$ cat config.mk
export PLATFORM = asap7
export DESIGN_NAME = usb_packet_tx
export DESIGN_NICKNAME = d
export VERILOG_FILES = /design/src/rtl/usb_packet_tx_pkg.sv /design/src/rtl/usb_packet_tx_crc16.sv /design/src/rtl/usb_packet_tx.sv
export SDC_FILE = /design/constraint.sdc
export NUM_CORES = 1
export LEC_CHECK = 0
export BUFFER_PORTS_ARGS = -buffer_cell BUFx4_ASAP7_75t_R
export CAP_MARGIN = 20
export CORE_ASPECT_RATIO = 1.4
export CORE_MARGIN = 1
export CORE_UTILIZATION = 43
export CORNER = BC
export CTS_CLUSTER_DIAMETER = 5
export DETAILED_ROUTE_END_ITERATION = 10
export GPL_TIMING_DRIVEN = 1
export SLEW_MARGIN = 10
export SYNTH_ARGS = -nofsm -noshare
export SYNTH_HDL_FRONTEND = slang
export SYNTH_SLANG_ARGS = --single-unit
$ cat constraint.sdc
# times in ps, capacitances in fF
create_clock -name clk -period 500 [get_ports clk]
set_clock_uncertainty 15 [all_clocks]
set_input_delay 0 -clock clk [delete_from_list [all_inputs] [get_ports clk]]
set_output_delay 0 -clock clk [all_outputs]
set_load 2 [all_outputs]
$ cat src/rtl/usb_packet_tx_pkg.sv
// Shared PID, SYNC and CRC16 constants plus FSM state type for the USB packet transmitter.
package usb_packet_tx_pkg;

    localparam logic [3:0] PID_DATA0 = 4'b0011;
    localparam logic [3:0] PID_DATA1 = 4'b1011;
    localparam logic [3:0] PID_ACK   = 4'b0010;
    localparam logic [3:0] PID_NAK   = 4'b1010;
    localparam logic [3:0] PID_STALL = 4'b1110;

    localparam logic [7:0]  SYNC_BYTE  = 8'h80;
    localparam logic [15:0] CRC16_POLY = 16'h8005;
    localparam logic [15:0] CRC16_INIT = 16'hFFFF;

    function automatic logic [15:0] reflect16(input logic [15:0] v);
        logic [15:0] r;
        for (int i = 0; i < 16; i++) r[i] = v[15-i];
        return r;
    endfunction

    // Bits leave LSB first, so the CRC register shifts right with the mirrored polynomial.
    localparam logic [15:0] CRC16_POLY_REFL = reflect16(CRC16_POLY);

    typedef enum logic [2:0] {
        ST_IDLE, ST_SYNC, ST_PID, ST_DATA, ST_CRC_LO, ST_CRC_HI, ST_EOP, ST_IFG
    } tx_state_t;

    // Anything other than DATA0/DATA1 goes out as a bare handshake.
    function automatic logic is_data_pid(input logic [3:0] pid);
        return (pid == PID_DATA0) || (pid == PID_DATA1);
    endfunction

endpackage

$ cat src/rtl/usb_packet_tx_crc16.sv
// Serial reflected CRC16 (USB data CRC); one payload bit per enable, LSB first.
module usb_crc16
    import usb_packet_tx_pkg::*;
(
    input  logic        clk,
    input  logic        rst,
    input  logic        clear,
    input  logic        en,
    input  logic        bit_in,
    output logic [15:0] crc
);

    always_ff @(posedge clk) begin
        if (rst || clear)
            crc <= CRC16_INIT;
        else if (en)
            crc <= (crc >> 1) ^ ((crc[0] ^ bit_in) ? CRC16_POLY_REFL : 16'h0000);
    end

endmodule

$ cat src/rtl/usb_packet_tx.sv
// Full-speed USB packet transmitter: SYNC, PID, payload, CRC16, EOP with bit stuffing and NRZI.
// Optional inter-packet gap after EOP enabled by defining USB_TX_IFG_EN.
module usb_packet_tx
    import usb_packet_tx_pkg::*;
#(
    parameter int CLK_DIV  = 4,
    parameter int IFG_BITS = 2
) (
    input  logic       clk,
    input  logic       rst,
    input  logic       tx_packet_start,
    input  logic [3:0] tx_packet_pid,
    output logic       tx_transaction_avail,
    input  logic [7:0] tx_packet_byte,
    input  logic       tx_packet_not_finished,
    output logic       tx_byte_req,
    output logic       usb_dp_tx,
    output logic       usb_dn_tx,
    output logic       usb_tx_oe
);

    localparam int DIV_W = (CLK_DIV > 2) ? $clog2(CLK_DIV) : 1;
    localparam int CNT_W = ($clog2(IFG_BITS) > 3) ? $clog2(IFG_BITS) : 3;

    tx_state_t        state, nxt_state;
    logic [DIV_W-1:0] div;
    logic [7:0]       shreg, nxt_shreg;
    logic [CNT_W-1:0] bit_cnt, nxt_cnt;
    logic [2:0]       ones_cnt, ones_next;
    logic [3:0]       pid_q;
    logic             stuffing, nxt_stuff;
    logic             level;
    logic             tick, counting, need_stuff, cur_bit, nxt_bit, data_pid;
    logic             crc_adv;
    logic [15:0]      crc;

    assign tick       = (state != ST_IDLE) && (div == DIV_W'(CLK_DIV - 1));
    assign counting   = (state == ST_SYNC) || (state == ST_PID) || (state == ST_DATA) ||
                        (state == ST_CRC_LO) || (state == ST_CRC_HI);
    assign cur_bit    = stuffing ? 1'b0 : shreg[0];
    assign ones_next  = (counting && cur_bit) ? ones_cnt + 3'd1 : 3'd0;
    assign need_stuff = counting && (ones_next == 3'd6);
    assign data_pid   = is_data_pid(pid_q);

    // Next bit decision, evaluated every cycle but only committed on tick.
    always_comb begin
        nxt_state   = state;
        nxt_shreg   = shreg;
        nxt_cnt     = bit_cnt;
        nxt_stuff   = 1'b0;
        crc_adv     = 1'b0;
        tx_byte_req = 1'b0;
        if (need_stuff) begin
            nxt_stuff = 1'b1;
        end else if (counting && bit_cnt != CNT_W'(7)) begin
            nxt_shreg = {1'b0, shreg[7:1]};
            nxt_cnt   = bit_cnt + 1'b1;
            crc_adv   = (state == ST_DATA);
        end else begin
            nxt_cnt = '0;
            case (state)
                ST_SYNC: begin
                    nxt_state = ST_PID;
                    nxt_shreg = {~pid_q, pid_q};
                end
                ST_PID, ST_DATA: begin
                    if (state == ST_PID && !data_pid) begin
                        nxt_state = ST_EOP;
                    end else if (tx_packet_not_finished) begin
                        nxt_state   = ST_DATA;
                        nxt_shreg   = tx_packet_byte;
                        crc_adv     = 1'b1;
                        tx_byte_req = tick;
                    end else begin
                        nxt_state = ST_CRC_LO;
                        nxt_shreg = ~crc[7:0];
                    end
                end
                ST_CRC_LO: begin
                    nxt_state = ST_CRC_HI;
                    nxt_shreg = ~crc[15:8];
                end
                ST_CRC_HI: nxt_state = ST_EOP;
                ST_EOP: begin
                    if (bit_cnt == CNT_W'(2)) begin
`ifdef USB_TX_IFG_EN
                        nxt_state = ST_IFG;
`else
                        nxt_state = ST_IDLE;
`endif
                    end else begin
                        nxt_cnt = bit_cnt + 1'b1;
                    end
                end
`ifdef USB_TX_IFG_EN
                ST_IFG: begin
                    if (bit_cnt == CNT_W'(IFG_BITS - 1)) nxt_state = ST_IDLE;
                    else nxt_cnt = bit_cnt + 1'b1;
                end
`endif
                default: nxt_state = ST_IDLE;
            endcase
        end
        nxt_bit = nxt_stuff ? 1'b0 : nxt_shreg[0];
    end

    // CRC is advanced as each payload bit is put on the line, so it is final when CRC_LO loads.
    usb_crc16 u_crc (
        .clk    (clk),
        .rst    (rst),
        .clear  (state == ST_IDLE),
        .en     (tick && crc_adv),
        .bit_in (nxt_shreg[0]),
        .crc    (crc)
    );

    always_ff @(posedge clk) begin
        if (rst) begin
            state                <= ST_IDLE;
            div                  <= '0;
            shreg                <= '0;
            bit_cnt              <= '0;
            ones_cnt             <= '0;
            stuffing             <= 1'b0;
            pid_q                <= '0;
            level                <= 1'b1;
            usb_dp_tx            <= 1'b1;
            usb_dn_tx            <= 1'b0;
            usb_tx_oe            <= 1'b0;
            tx_transaction_avail <= 1'b1;
        end else if (state == ST_IDLE) begin
            div <= '0;
            if (tx_packet_start && tx_transaction_avail) begin
                state                <= ST_SYNC;
                pid_q                <= tx_packet_pid;
                shreg                <= SYNC_BYTE;
                bit_cnt              <= '0;
                ones_cnt             <= '0;
                stuffing             <= 1'b0;
                tx_transaction_avail <= 1'b0;
                usb_tx_oe            <= 1'b1;
                // SYNC starts with a 0, so the line leaves J for K immediately.
                level                <= 1'b0;
                usb_dp_tx            <= 1'b0;
                usb_dn_tx            <= 1'b1;
            end
        end else begin
            div <= (div == DIV_W'(CLK_DIV - 1)) ? '0 : div + 1'b1;
            if (tick) begin
                state    <= nxt_state;
                shreg    <= nxt_shreg;
                bit_cnt  <= nxt_cnt;
                stuffing <= nxt_stuff;
                ones_cnt <= need_stuff ? 3'd0 : ones_next;
                if (nxt_state == ST_EOP) begin
                    level                  <= 1'b1;
                    {usb_dp_tx, usb_dn_tx} <= (nxt_cnt == CNT_W'(2)) ? 2'b10 : 2'b00;
                end else if (nxt_state == ST_IDLE || nxt_state == ST_IFG) begin
                    level                  <= 1'b1;
                    {usb_dp_tx, usb_dn_tx} <= 2'b10;
                    usb_tx_oe              <= 1'b0;
                    tx_transaction_avail   <= (nxt_state == ST_IDLE);
                end else if (!nxt_bit) begin
                    level                  <= ~level;
                    {usb_dp_tx, usb_dn_tx} <= level ? 2'b01 : 2'b10;
                end
            end
        end
    end

endmodule
==> reports/results.txt <==
mean area per synthesized cell -> 0.119 um2
CP endpoint -> usb_dp_tx$_SDFFE_PP1P_
total gr overflow -> 0
Slew @ Worst Pin -> 127 ps
routability congestion estimate -> 0.588
largest net degree at the start of global routing -> 23
R2R cell count -> 7
Final #Nets -> 388
Num CTS Buffers -> 5
Max Cap Viol -> 0
# fillers -> 503
Syn Inst Count -> 341
Crit. End Element -> register
maximum clock frequency -> 2910 MHz
async set-or-reset flop fraction in the synthesized netlist -> 0%
sequential element share of the synthesized area -> 32.3%
Total Neg Setup Slack -> 0 ps
final hold slack -> 2.87 ps
ant diodes -> 0
clock insertion delay at the later pin of the skew report -> 44 ps
cell area power density -> 14600 mW/mm2
R2R Path End -> usb_dp_tx$_SDFFE_PP1P_
routed len/inst -> 1.91 um
cell row count -> 42
count of input and output buffers -> 20
CP max FO -> 18
Synth Register Bits -> 45
Die Y -> 13.5 um
# DRC -> 0
Static Leak -> 29.2 nW
TritonRoute pass-1 iters -> 4
Fin. Hold Viols -> 0
Post-CTS Setup Bufs -> 0
final WL -> 874 um
worst setup path startpoint -> state[1]$_SDFFE_PP0P_
First DRT Iteration DRCs -> 119
Via density -> 6.70
clock-pin slew on the worst setup and hold paths -> 20 ps
Area growth, synth to finish -> 13.8%
CTS root buf -> BUFx4
max-slew violation count -> 0
Peak VDD IR -> 3.63 mV
first-pass GRT wire length -> 1.39 mm
H-tree depth -> 2
die area -> 138 um2
status -> completed
core area -> 92.5 um2
RSZ-0062 raised after global routing -> no
Mapped Area -> 40.6 um2
Final setup viols -> 0
Tot GR Track Use -> 8.02%
ys flop type -> DFFHQNx1
Setup CP Type -> reg2reg
fin crit share -> 68.8%
antenna-violating nets left -> 0
CP required -> 522 ps
die width -> 10.2 um
Post-Syn Nets -> 357
R2R Setup Slk -> 156 ps
routed vias -> 3061
CTS resizes -> 0
Synth Warn # -> 1
Bufs on Longest Clock Path -> 2
CTS tree -> built
Min-Delay Path Class -> in2reg
r2r startpoint -> state[1]$_SDFFE_PP0P_
min Tclk post-route -> 344 ps
crit start category -> register
DP HPWL -> 638 um
share of cells above drive strength 1 -> 31.1%
vias in the first global route -> 2931
Yosys cell types -> 34
clock sinks -> 45
Max-slew headroom -> 60.4%
Initial Utilization -> 43.9%
critical path arrival -> 366 ps
I/O pin count -> 21
[state kept, by name, indices dropped and copies added (netlist names)]
name / flops
usb_dp_tx: 1
ones_cnt: 3
div: 2
bit_cnt: 3
usb_dn_tx: 1
usb_tx_oe: 1
stuffing: 1
pid_q: 4
shreg: 8
level: 1
state: 3
u_crc.crc: 16
tx_transaction_avail: 1
[per-layer routing]
metal	routed length (um)	GRT usage (%)	part of all wire, %	vias up
M1	-	-	-	1262
M2	326	16.6	37	1670
M3	479	18.0	55	105
M4	46	1.88	5.3	24
M5	21	2.00	2.4	0
M6	0	0	0	0
M7	0	0	0	-
[synth_stat cells, types with 3 or more instances]
cell	n	area, um2
NOR2x1	11	0.962
AO32x1	4	0.467
OR3x1	13	1.14
OA211x2	21	2.45
AO22x1	4	0.525
AO221x1	6	0.875
DFFHQNx1	45	13.1
OR4x1	5	0.510
NAND2x1	55	4.81
OAI21x1	6	0.700
AND3x1	28	2.45
BUFx6f	3	0.437
INVx1	28	1.22
AND4x1	3	0.306
OA21x2	19	1.94
BUFx2	13	0.948
AOI21x1	6	0.700
AO21x1	37	3.24
AND2x2	13	1.14
[cells by family (layout without fill, tap and decap cells)]
family                 Yosys count  in the layout  synth area share, %
XOR/XNOR                         1              1                0.395
AND/OR/NAND/NOR                141            141                 31.9
AO/OA/AOI/OAI                  105            105                 27.8
flip-flops                      45             45                 32.3
buffers and inverters           49             81                 7.58
[through the flow]
step | util, % | setup WS [ps] | cell area [um2] | power (mW) | std cells
after floorplan | - | 251 | 40.6 | 0.533 | 341
after global placement | 46.8 | 163 | 43.3 | 0.563 | 425
after detailed placement | 46.8 | 157 | 43.3 | 0.563 | 425
after CTS | 49.9 | 159 | 46.1 | 0.672 | 456
after global routing | 49.9 | 144 | 46.2 | 0.695 | 457
final | 49.9 | 156 | 46.2 | 0.672 | 457
[worst max-delay path, cell delays in order, from the launching register on]
cell,delay (ps)
DFFHQNx1,80
NAND3x1,61
AND4x2,43
NAND2x2,21
OA211x2,39
OR4x1,33
NAND2x1,16
AO221x1,23
[area by class of cell]
cell class	instances	area, um2	share of cell area, %
repair buffers	44	3.79	8.21
flip-flops and latches	45	13.1	28.4
multi-input cells	247	24.4	52.8
clock inverters	1	0.0729	0.158
clock buffers	7	1.06	2.31
inverters	29	1.28	2.78
well taps	84	2.45	5.30
[cells in the final DEF, fill, tap and decap left out, types with 2 or more instances in the layout]
cell / instances
NAND2x1: 55
DFFHQNx1: 45
AO21x1: 37
INVx1: 28
AND3x1: 28
BUFx4: 25
BUFx2: 24
OA211x2: 21
OA21x2: 19
OR3x1: 13
AND2x2: 13
NOR2x1: 11
OAI21x1: 6
AOI21x1: 6
AO221x1: 6
OR4x1: 5
AO22x1: 4
AO32x1: 4
AND4x1: 3
NAND3x1: 2
OR2x2: 2
NAND2x2: 2
OR5x1: 2
[worst min path at each step]
stage,startpoint,endpoint,cells past startpoint
after floorplan,tx_packet_pid[0],pid_q[0]$_SDFFE_PP0P_,1
after global placement,rst,usb_tx_oe$_SDFFE_PP0P_,2
after detailed placement,rst,usb_tx_oe$_SDFFE_PP0P_,2
after CTS,tx_packet_pid[2],pid_q[2]$_SDFFE_PP0P_,5
after global routing,tx_packet_pid[0],pid_q[0]$_SDFFE_PP0P_,5
final,tx_packet_pid[0],pid_q[0]$_SDFFE_PP0P_,5
[where the power goes]
| part | internal, mW | total, mW | switching, mW | leakage (nW) |
|---|---|---|---|---|
| clock | 0.0564 | 0.104 | 0.0474 | 0.973 |
| sequential | 0.182 | 0.224 | 0.0413 | 6.62 |
| combinational | 0.168 | 0.344 | 0.176 | 21.6 |
[repair_timing]
action / CTS / global route
hold endpoints to repair: 16 / 1
endpoints found under the setup margin: 0 / 0
hold buffers: 23 / 1
Power figures use the tool's default switching activity.
